<file path="config.mk">
export PLATFORM = ihp-sg13g2
export DESIGN_NAME = pipe_stage_reg
export DESIGN_NICKNAME = d
export VERILOG_FILES = /design/src/rtl/pipe_stage_reg.sv
export SDC_FILE = /design/constraint.sdc
export NUM_CORES = 1
export LEC_CHECK = 0
export ABC_AREA = 1
export BUFFER_PORTS_ARGS = -buffer_cell sg13g2_buf_2
export CORE_MARGIN = 20
export CORE_UTILIZATION = 55
export CTS_BUF_LIST = sg13g2_buf_8
export DETAILED_ROUTE_END_ITERATION = 8
export PLACE_DENSITY = 0.89
export SYNTH_ARGS = -nofsm -noshare
export SYNTH_HDL_FRONTEND = slang
export SYNTH_SLANG_ARGS = --single-unit
export TNS_END_PERCENT = 5
</file>
<file path="constraint.sdc">
create_clock -name clk_i -period 4.45 [get_ports clk_i]
set_clock_uncertainty 0.05 [all_clocks]
set_input_delay 0.6675 -clock clk_i [delete_from_list [all_inputs] [get_ports clk_i]]
set_output_delay 0.6675 -clock clk_i [all_outputs]
set_load 0.03 [all_outputs]
</file>
<file path="src/rtl/pipe_stage_reg.sv">
// Pipeline stage register (EX/MEM style) carrying control bits, destination address and payload.
// Latency: 1 cycle from input transfer to out_valid_o when the stage is empty.
// Backpressure: holds output stable while out_ready_i is low; in_ready_o drops when no slot is free.
//
// Configuration macro: PIPE_STAGE_SKID_EN
//   defined   -> two-entry skid buffer (EMPTY/ONE/TWO), in_ready_o driven from a flop
//   undefined -> single entry (EMPTY/ONE), in_ready_o = !out_valid_o || out_ready_i
//
// Ports:
//   clk_i, rst_i          clock and asynchronous active-high reset
//   flush_i               kill stored entries and any same-cycle input transfer
//   in_valid_i/in_ready_o upstream handshake; in_ctrl_i, in_addr_i, in_data_i entry fields
//   out_valid_o/out_ready_i downstream handshake; out_ctrl_o, out_addr_o, out_data_o entry fields

module pipe_stage_reg #(
    parameter int DATA_W = 32,
    parameter int CTRL_W = 4,
    parameter int ADDR_W = 5
) (
    input  logic                clk_i,
    input  logic                rst_i,
    input  logic                flush_i,
    input  logic                in_valid_i,
    output logic                in_ready_o,
    input  logic [CTRL_W-1:0]   in_ctrl_i,
    input  logic [ADDR_W-1:0]   in_addr_i,
    input  logic [2*DATA_W-1:0] in_data_i,
    output logic                out_valid_o,
    input  logic                out_ready_i,
    output logic [CTRL_W-1:0]   out_ctrl_o,
    output logic [ADDR_W-1:0]   out_addr_o,
    output logic [2*DATA_W-1:0] out_data_o
);

    logic                in_fire;
    logic                out_fire;
    logic                load_main_in;
    logic [CTRL_W-1:0]   main_ctrl;
    logic [ADDR_W-1:0]   main_addr;
    logic [2*DATA_W-1:0] main_data;

    assign in_fire  = in_valid_i && in_ready_o;
    assign out_fire = out_valid_o && out_ready_i;

`ifdef PIPE_STAGE_SKID_EN

    typedef enum logic [1:0] {
        ST_EMPTY = 2'd0,
        ST_ONE   = 2'd1,
        ST_TWO   = 2'd2
    } state_t;

    state_t              state_q;
    state_t              state_d;
    logic                ready_q;
    logic                load_main_skid;
    logic                load_skid;
    logic [CTRL_W-1:0]   skid_ctrl;
    logic [ADDR_W-1:0]   skid_addr;
    logic [2*DATA_W-1:0] skid_data;

    // Ready is computed from the next state and registered, so it never
    // depends combinationally on out_ready_i.
    assign in_ready_o  = ready_q;
    assign out_valid_o = (state_q != ST_EMPTY);

    always_ff @(posedge clk_i or posedge rst_i) begin
        if (rst_i) begin
            state_q <= ST_EMPTY;
            ready_q <= 1'b1;
        end else begin
            state_q <= state_d;
            ready_q <= (state_d != ST_TWO);
        end
    end

    always_comb begin
        state_d        = state_q;
        load_main_in   = 1'b0;
        load_main_skid = 1'b0;
        load_skid      = 1'b0;
        if (flush_i) begin
            state_d = ST_EMPTY;
        end else begin
            case (state_q)
                ST_EMPTY: begin
                    if (in_fire) begin
                        state_d      = ST_ONE;
                        load_main_in = 1'b1;
                    end
                end
                ST_ONE: begin
                    if (in_fire && out_fire) begin
                        load_main_in = 1'b1;
                    end else if (in_fire) begin
                        state_d   = ST_TWO;
                        load_skid = 1'b1;
                    end else if (out_fire) begin
                        state_d = ST_EMPTY;
                    end
                end
                ST_TWO: begin
                    // in_ready_o is low here, so only the drain path applies.
                    if (out_fire) begin
                        state_d        = ST_ONE;
                        load_main_skid = 1'b1;
                    end
                end
                default: state_d = ST_EMPTY;
            endcase
        end
    end

    always_ff @(posedge clk_i or posedge rst_i) begin
        if (rst_i) begin
            skid_ctrl <= '0;
            skid_addr <= '0;
            skid_data <= '0;
        end else if (load_skid) begin
            skid_ctrl <= in_ctrl_i;
            skid_addr <= in_addr_i;
            skid_data <= in_data_i;
        end
    end

`else

    typedef enum logic {
        ST_EMPTY = 1'b0,
        ST_ONE   = 1'b1
    } state_t;

    state_t state_q;
    state_t state_d;

    assign out_valid_o = (state_q == ST_ONE);
    assign in_ready_o  = !out_valid_o || out_ready_i;

    always_ff @(posedge clk_i or posedge rst_i) begin
        if (rst_i) begin
            state_q <= ST_EMPTY;
        end else begin
            state_q <= state_d;
        end
    end

    always_comb begin
        state_d      = state_q;
        load_main_in = 1'b0;
        if (flush_i) begin
            state_d = ST_EMPTY;
        end else begin
            case (state_q)
                ST_EMPTY: begin
                    if (in_fire) begin
                        state_d      = ST_ONE;
                        load_main_in = 1'b1;
                    end
                end
                ST_ONE: begin
                    if (in_fire) begin
                        load_main_in = 1'b1;
                    end else if (out_fire) begin
                        state_d = ST_EMPTY;
                    end
                end
                default: state_d = ST_EMPTY;
            endcase
        end
    end

`endif

    always_ff @(posedge clk_i or posedge rst_i) begin
        if (rst_i) begin
            main_ctrl <= '0;
            main_addr <= '0;
            main_data <= '0;
        end else if (load_main_in) begin
            main_ctrl <= in_ctrl_i;
            main_addr <= in_addr_i;
            main_data <= in_data_i;
`ifdef PIPE_STAGE_SKID_EN
        end else if (load_main_skid) begin
            main_ctrl <= skid_ctrl;
            main_addr <= skid_addr;
            main_data <= skid_data;
`endif
        end
    end

    // A bubble must never carry write enables downstream, even if stale
    // contents remain in the holding register after a flush.
    assign out_ctrl_o = out_valid_o ? main_ctrl : '0;
    assign out_addr_o = main_addr;
    assign out_data_o = main_data;

endmodule

</file>
==> reports/results.ini, run 1 <==
[outcome]
status=finished, violations left
violations=max-fanout violations

[floorplanning]
rows=28
core_um2=11580
nWellTaps=0
die_area_um2=22450
die_height_um=149.8
die_w_um=149.8
ios=153
start_util=0.5727

[cells_and_area]
area.growth.synth_to_final_pct=22.13
nets=601
regArea_um2=3625
diodes=0
stdcell_count=527
multiInputGateArea_um2=2301
drive_gt1_frac=0.5939
fin_util=0.6994
fill_cells=544

[worst_setup_path]
timing.rr.start=out_valid_o
endpoint=out_data_o[30]
rr_endpoint=out_data_o[57]
crit_path_start=in_valid_i
required_ns=4.50
end_kind=register
cp_cell_sequence=buf_2, inv_4, nor2_2, buf_1, buf_1, buf_1, buf_1, nand3_1, nand2_2
r2r_slack_ns=2.99
worst_path_most_repeated_cell=buf_1
slowest_delay_ns=0.19
reg2reg_depth=7
critPathSlowestCell=buf_1
cp_max_fo=8
worstSetupPathType=input pin to register
arrival_ns=1.81
critPathLaunchType=input pin

[synthesis]
synth_cell_types=13
synth_top_area_frac=0.5465
synth_area_leader_cell=dfrbpq_1
yosysSeqAreaShare=0.5465
syn_area_per_cell_um2=19.98
synthesis.nets=410
synthCells=332
netlist_top_cells_area=dfrbpq_1 55%, nand2_2 23%, nand3_1 10%
yosys_warnings=1
syn_area_um2=6633
synth-seq-cells=74

[run]
max-cap-violations=0

[sta]
period_needed_ns=1.760
drv_fanout=1
worst_pin_slew_ns=0.2476
fmax_mhz=568.1
timing.final.ws_setup_ns=2.690
tns_ns=0
slew_violations=0
finalHoldViolCount=0
setup_viol=0
finalCritPeriodShare=0.3956
rsz0062_at_grt=no
slew_headroom=0.9012

[place]
dp.cells=504
place_ws_ns=2.454
dp_hpwl_um=11260
portBuffers=152
routabilityCongestion=0.5809

[routing]
vias=2753
via_per_inst=5.224
remaining_drc_errors=0
firstDrtPassIters=4
routed_wl_um=13880
postRouteAntennaNets=0
drt-initial-drc-count=106
wl_per_cell_um=26.34

[hold_path]
hold_depth=2
hold_path_class=register to register
min-delay-start=out_data_o[41]

[pwr]
power_density_nw_per_um2=223.7
peakVddDrop_mv=3.379
p_leak_nw=281.8

[global_routing]
grt.overflow.total=0
grt_max_degree=17
grt_pass1_wl_um=21000
grt_usage=0.08559
grt_antenna_before_repair=0
grt_pass1_vias=3077

[clock_tree]
numClockSinks=74
cts_setup_buffers=0
cts_tree=built
hold_buffers=0
cts_buffer_depth=2
numCtsBuffers=17
cts.reportedPaths.clkPinSlew_ns=0.03
cts_max_level=4
clock_tree.root_cell=buf_8
ctsResizeCount=0
worstSkewPairLatency_ns=0.22

[where the power goes]
| group | total [W] | internal, W | switching, W |
|---|---|---|---|
| combinational | 0.000305 | 0.000116 | 0.000190 |
| sequential | 0.00105 | 0.00101 | 0.0000409 |
| clock | 0.000454 | 0.000281 | 0.000172 |
[layout make-up]
class,count,area share
Inverter,7,0.005375
Clock buffer,17,0.04950
Clock inverter,6,0.004031
Multi-Input combinational cell,227,0.2840
Sequential cell,74,0.4475
Timing Repair Buffer,196,0.2096
[registers in the layout (all words and copies together), names as in the netlist]
register	cells
out_data_o	64
out_addr_o	5
main_ctrl	4
out_valid_o	1
[synth_stat cells (all sizes together)]
library cell	n
inv	7
dfrbpq	74
nand3	73
buf	24
nor2	1
nand2	152
a21oi	1
[routing by layer]
layer   wire length, um  GRT usage  vias up  share of wire
Metal1                -          -     1509              -
Metal2             7129     0.2033     1210           0.51
Metal3             6600     0.1455       34           0.48
Metal4              152          0        0          0.011
Metal5                0          0        -              0
[worst max-delay path: cells and delay by family]
family | cells | cell delay [ns]
AND/OR/NAND/NOR | 3 | 0.32
buffers and inverters | 6 | 0.82
[worst min-delay path by stage]
stage,to,slack [ns]
floorplan,main_ctrl[2],0.22
finish,out_data_o[41],0.24
global route,out_data_o[20],0.24
global placement,out_data_o[15],0.23
detailed placement,out_data_o[13],0.23
CTS,out_data_o[3],0.24
[placed cells by master (no fill, tap or decap)]
| cell | n |
|---|---|
| a21oi_1 | 1 |
| buf_1 | 44 |
| buf_2 | 152 |
| buf_8 | 17 |
| dfrbpq_1 | 74 |
| inv_1 | 12 |
| inv_4 | 1 |
| nand2_1 | 10 |
| nand2_2 | 142 |
| nand3_1 | 73 |
| nor2_2 | 1 |
[through the flow]
stage	total power, W	area (um^2)	hold slack [ns]
3_5_place_dp	0.001368	7668	0.2280
2_1_floorplan	0.001264	6633	0.2182
6_report	0.001812	8101	0.2361
5_1_grt	0.001878	8101	0.2449
3_3_place_gp	0.001359	7668	0.2251
4_1_cts	0.001825	8101	0.2375
[cell families after synthesis]
kind of cell	count (synthesis)	share of synthesized area
flip-flops	74	0.5465
AO/OA/AOI/OAI	1	0.001368
buffers and inverters	31	0.1067
AND/OR/NAND/NOR	226	0.3455
(Power assumes the default switching activity.)
==> run 2: changes to the inputs <==
- ABC_AREA: 1 -> 0
- CORE_UTILIZATION: 55 -> 48
- PLACE_DENSITY: 0.89 -> 0.82
- clock period: 4.45 -> 1.85 ns (I/O delays scaled with it)
==> reports/results.ini, run 2 <==
[outcome]
status=finished, violations left  ; unchanged
violations=max-fanout violations  ; unchanged

[clock_tree]
clock_tree.root_cell=buf_8  ; unchanged
cts_setup_buffers=0  ; unchanged
ctsResizeCount=0  ; unchanged
worstSkewPairLatency_ns=0.22  ; about the same
numClockSinks=74  ; unchanged
cts_max_level=4  ; unchanged
cts_tree=built  ; unchanged
hold_buffers=0  ; unchanged
cts.reportedPaths.clkPinSlew_ns=0.03  ; about the same
cts_buffer_depth=2  ; unchanged
numCtsBuffers=17  ; unchanged

[routing]
via_per_inst=5.262  ; was 5.224
vias=1889  ; was 2753
metal3_length_um=4971  ; was 6600 um
postRouteAntennaNets=0  ; unchanged
routed_wl_um=11000  ; was 13880 um
drt-initial-drc-count=72  ; was 106
remaining_drc_errors=0  ; unchanged
wl_per_cell_um=30.65  ; was 26.34 um
metal2Wirelength_um=5900  ; was 7129 um
firstDrtPassIters=4  ; unchanged
metal4_length_um=104  ; was 152 um

[floorplanning]
die_height_um=146.2  ; was 149.8 um
die_area_um2=21360  ; was 22450 um^2
core_um2=10780  ; was 11580 um^2
start_util=0.5019  ; was 0.5727
rows=27  ; was 28
nWellTaps=0  ; unchanged
ios=153  ; unchanged
die_w_um=146.2  ; was 149.8 um

[synthesis]
syn_area_um2=5409  ; was 6633 um^2
synth_cell_types=10  ; was 13
yosysSeqAreaShare=0.6702  ; was 0.5465
syn_area_per_cell_um2=32.78  ; was 19.98 um^2
synthCells=165  ; was 332
synthFlopType=dfrbpq_1  ; unchanged
yosys_warnings=1  ; unchanged
synthTopCellsByCount=74 x dfrbpq_1, 70 x mux2_1, 8 x buf_16  ; was 142 x nand2_2, 74 x dfrbpq_1, 73 x nand3_1
synth-seq-cells=74  ; unchanged
synth_area_leader_cell=dfrbpq_1  ; unchanged
synth_top_area_frac=0.6702  ; was 0.5465
synth.most_common_cell=dfrbpq_1  ; was nand2_2
netlist_top_cells_area=dfrbpq_1 67%, mux2_1 23%, buf_16 6.7%  ; was dfrbpq_1 55%, nand2_2 23%, nand3_1 10%
synthesis.nets=243  ; was 410

[global_routing]
grt_max_degree=17  ; unchanged
grt_usage=0.07070  ; was 0.08559
grt_pass1_vias=2164  ; was 3077
grt.overflow.total=0  ; unchanged
grt_antenna_before_repair=0  ; unchanged
grt_pass1_wl_um=16040  ; was 21000 um

[place]
portBuffers=152  ; unchanged
routabilityCongestion=0.5689  ; was 0.5809
dp.cells=336  ; was 504
dp_hpwl_um=9102  ; was 11260 um
post_dp_cell_area_um2=6632  ; was 7668 um^2

[sta]
slew_violations=0  ; unchanged
tns_ns=0  ; unchanged
drv_fanout=1  ; unchanged
period_needed_ns=1.149
fmax_mhz=870.3
finalHoldViolCount=0  ; unchanged
setup_viol=0  ; unchanged
worst_pin_slew_ns=0.2266  ; was 0.2476 ns
rsz0062_at_grt=no  ; unchanged
slew_headroom=0.9096  ; was 0.9012
finalCritPeriodShare=0.6211

[cells_and_area]
stdcell_count=359  ; was 527
area.growth.synth_to_final_pct=30.63  ; was 22.13%
drive_gt1_frac=0.4930  ; was 0.5939
final_common_cell=buf_2  ; unchanged
diodes=0  ; unchanged
stdcell_area_um2=7065  ; was 8101 um^2
largest_register_ffs=64  ; unchanged
nets=433  ; was 601
final_cell_mix=154 x buf_2, 74 x dfrbpq_1, 70 x mux2_1  ; was 152 x buf_2, 142 x nand2_2, 74 x dfrbpq_1

[hold_path]
hold_path_class=input pin to register  ; was register to register

[worst_setup_path]
r2r_slack_ns=0.70  ; was 2.99 ns
required_ns=1.90  ; was 4.50 ns
critPathLaunchType=register  ; was input pin
cp_max_fo=8  ; unchanged
arrival_ns=1.20  ; was 1.81 ns
worstSetupPathType=register to register  ; was input pin to register
end_kind=register  ; unchanged

[pwr]
p_leak_nw=291.6  ; was 281.8 nW
peakVddDrop_mv=5.630  ; was 3.379 mV
power_density_nw_per_um2=620.2  ; was 223.7 nW/um^2

[run]
max-cap-violations=0  ; unchanged

-- run 2: cell families (layout without fill, tap and decap cells) --
| group | count (synthesis) | after routing | share of synthesized area |
|---|---|---|---|
| muxes | 73 | 73 | 0.2459 |
| AOI/OAI and AO/OA | 1 | 1 | 0.001677 |
| and+or+nand+nor | 7 | 7 | 0.01308 |
| DFF | 74 | 74 | 0.6702 |
| buffers and inverters | 10 | 204 | 0.06910 |
-- run 2: routing by layer --
metal / track usage / vias up / share of wire
Metal1: - / 1023 / -
Metal2: 0.1726 / 850 / 0.54
Metal3: 0.1167 / 14 / 0.45
Metal4: 0 / 2 / 0.0095
Metal5: 0 / - / 0.0025
-- run 2: worst paths after layout --
kind	startpoint	end	cells past startpoint
setup / recovery	out_valid_o	out_data_o[63]	5
hold / removal	flush_i	out_valid_o	2
setup reg to reg	out_valid_o	out_data_o[63]	5
hold reg to reg	out_addr_o[0]	out_addr_o[0]	1
max in group asynchronous	rst_i	out_data_o[36]	4
min in group asynchronous	rst_i	out_data_o[14]	2
-- run 2: cell type report --
class                   instances  area (um^2)
fillers                       493         3712
flip-flops and latches         74         3625
repair buffers                179         1586
multi-input cells              81         1410
clock buffers                  17        401.0
clock inverters                 6        32.66
inverters                       2        10.89
-- run 2: through the flow --
step / util / hold WS, ns / setup WS (ns) / power, W
6_report: 0.6556 / 0.1241 / 0.7009 / 0.004382
5_1_grt: 0.6556 / 0.1081 / 0.5941 / 0.004522
4_1_cts: 0.6556 / 0.1106 / 0.6619 / 0.004416
3_5_place_dp: 0.6153 / 0.2586 / 0.5099 / 0.003321
3_3_place_gp: 0.6153 / 0.2577 / 0.5350 / 0.003306
2_1_floorplan: - / 0.2476 / 0.02684 / 0.003035
-- run 2: power by group --
part / total, W / internal [W] / switching [W]
Combinational: 0.000742 / 0.000332 / 0.000410
Sequential: 0.00255 / 0.00247 / 0.0000844
Clock: 0.00109 / 0.000677 / 0.000411
Total: 0.00438 / 0.00348 / 0.000905
-- run 2: critical path: stages (launching register included) --
cell and delay [ns]:
dfrbpq_1 0.22, nand2b_2 0.05, and2_2 0.16, buf_1 0.12, buf_1 0.21, mux2_1 0.21
==> run 3: changes to the inputs <==
- ABC_AREA: 0 -> 1
- CORE_UTILIZATION: 48 -> 51
- PLACE_DENSITY: 0.82 -> 0.83
- clock period: 1.85 -> 1.12 ns (I/O delays scaled with it)
==> reports/results.ini, run 3 (synthesis gave the netlist of run 1 again) <==
[floorplanning]
ios=153  ; unchanged
rows=29  ; was 27
start_util=0.5319  ; was 0.5019
die_area_um2=23730  ; was 21360 um^2
die_w_um=154.0  ; was 146.2 um
nWellTaps=0  ; unchanged
core_um2=12470  ; was 10780 um^2
die_height_um=154.0  ; was 146.2 um

[clock_tree]
numCtsBuffers=17  ; unchanged
cts_max_level=4  ; unchanged
worstSkewPairLatency_ns=0.22  ; about the same
hold_buffers=0  ; unchanged
cts_setup_buffers=0  ; unchanged
clock_tree.root_cell=buf_8  ; unchanged
cts_tree=built  ; unchanged
numClockSinks=74  ; unchanged
cts.reportedPaths.clkPinSlew_ns=0.03  ; about the same
cts_buffer_depth=2  ; unchanged

[global_routing]
grt_pass1_wl_um=21050  ; was 16040 um
grt_usage=0.08011  ; was 0.07070
grt_max_degree=17  ; unchanged
grt_antenna_before_repair=0  ; unchanged
grt.overflow.total=0  ; unchanged
grt_pass1_vias=3129  ; was 2164

[sta]
slew_violations=0  ; unchanged
finalCritPeriodShare=0.9380
period_needed_ns=1.051
worst_pin_slew_ns=0.2124  ; was 0.2266 ns
timing.final.ws_setup_ns=0.06947  ; was 0.7009 ns
setup_viol=0  ; unchanged
hold_slack_ns=0.03170  ; was 0.1241 ns
drv_fanout=1  ; unchanged
tns_ns=0  ; unchanged
fmax_mhz=951.9
finalHoldViolCount=0  ; unchanged
rsz0062_at_grt=no  ; unchanged
slew_headroom=0.9153  ; was 0.9096

[routing]
drt-initial-drc-count=122  ; was 72
routed_wl_um=13830  ; was 11000 um
metal4_length_um=71  ; was 104 um
firstDrtPassIters=4  ; unchanged
metal2Wirelength_um=7325  ; was 5900 um
metal3_length_um=6432  ; was 4971 um
postRouteAntennaNets=0  ; unchanged
via_per_inst=5.135  ; was 5.262
vias=2773  ; was 1889
remaining_drc_errors=0  ; unchanged
wl_per_cell_um=25.61  ; was 30.65 um

[worst_setup_path]
required_ns=0.90  ; was 1.90 ns
arrival_ns=0.83  ; was 1.20 ns
worstSetupPathType=register to output port  ; was register to register
end_kind=output port  ; was register
critPathLaunchType=register  ; unchanged
cp_max_fo=8  ; unchanged

[cells_and_area]
fill_cells=609  ; was 493
drive_gt1_frac=0.6148  ; was 0.4930
diodes=0  ; unchanged
largest_register_ffs=64  ; unchanged
area.growth.synth_to_final_pct=24.75  ; was 30.63%
final_common_cell=buf_2  ; unchanged
nets=614  ; was 433
final_cell_mix=165 x buf_2, 142 x nand2_2, 74 x dfrbpq_1  ; was 154 x buf_2, 74 x dfrbpq_1, 70 x mux2_1

[place]
place_ws_ns=0.1018  ; was 0.5099 ns
portBuffers=152  ; unchanged
routabilityCongestion=0.5736  ; was 0.5689
dp_hpwl_um=11470  ; was 9102 um

[pwr]
peakVddDrop_mv=11.17  ; was 5.630 mV
power_density_nw_per_um2=871.5  ; was 620.2 nW/um^2
p_leak_nw=329.1  ; was 291.6 nW

[outcome]
status=finished, violations left  ; unchanged
violations=max-fanout violations  ; unchanged

[hold_path]
hold_path_class=input pin to register  ; unchanged

[run]
max-cap-violations=0  ; unchanged

==> run 3: cell types whose count changed in the layout (fill, tap and decap cells not counted), sizes merged <==
cell	change
and2	-5
buf	+30
inv	+5
mux2	-73
nand2	+152
nand2b	-1
nand3	+73
nor2	+1
nor2b	-1
==> run 3: metal layers <==
layer | vias up | share of wire | global-route usage
Metal5 | - | 0 | 0
Metal4 | 0 | 0.0051 | 0
Metal3 | 10 | 0.47 | 0.1342
Metal2 | 1230 | 0.53 | 0.1930
Metal1 | 1533 | - | -
==> run 3: stage by stage <==
step	instance area, um^2	power (W)	utilization	std cells
CTS	8270	0.007275	0.6632	540
floorplan	6635	0.005013	-	332
finish	8275	0.007212	0.6636	540
global route	8275	0.007482	0.6636	540
detailed placement	7835	0.005461	0.6283	517
global placement	7835	0.005427	0.6283	517
==> run 3: cell type report <==
class / instances / area, um^2 / area share
clock inverters: 6 / 32.66 / 0.003947
flip-flops and latches: 74 / 3625 / 0.4381
repair buffers: 209 / 1871 / 0.2260
inverters: 7 / 45.36 / 0.005481
multi-input cells: 227 / 2301 / 0.2780
clock buffers: 17 / 401.0 / 0.04845
==> run 3: worst paths after layout <==
path,from,cells past startpoint,slack (ns),end
max reg2reg,out_valid_o,6,0.17,out_data_o[19]
min,flush_i,2,0.03,out_valid_o
min in group asynchronous,rst_i,2,0.18,out_data_o[0]
max in group asynchronous,rst_i,4,0.52,out_data_o[53]
max,out_valid_o,4,0.07,in_ready_o
min reg2reg,out_data_o[63],2,0.24,out_data_o[63]
==> run 3: power by group <==
part           switching (W)  internal (W)
logic               0.000751      0.000480
clock network       0.000679       0.00112
registers           0.000161       0.00402
==> run 3: critical path, stage by stage, from the launching register on <==
cell,delay (ns)
dfrbpq_1,0.19
nand2_2,0.08
buf_4,0.11
buf_2,0.11
buf_2,0.12
==> run 3: timing repair <==
item	in CTS	in global routing
gates resized for setup	1	1
pin swaps	0	0
endpoints found under the setup margin	1	1
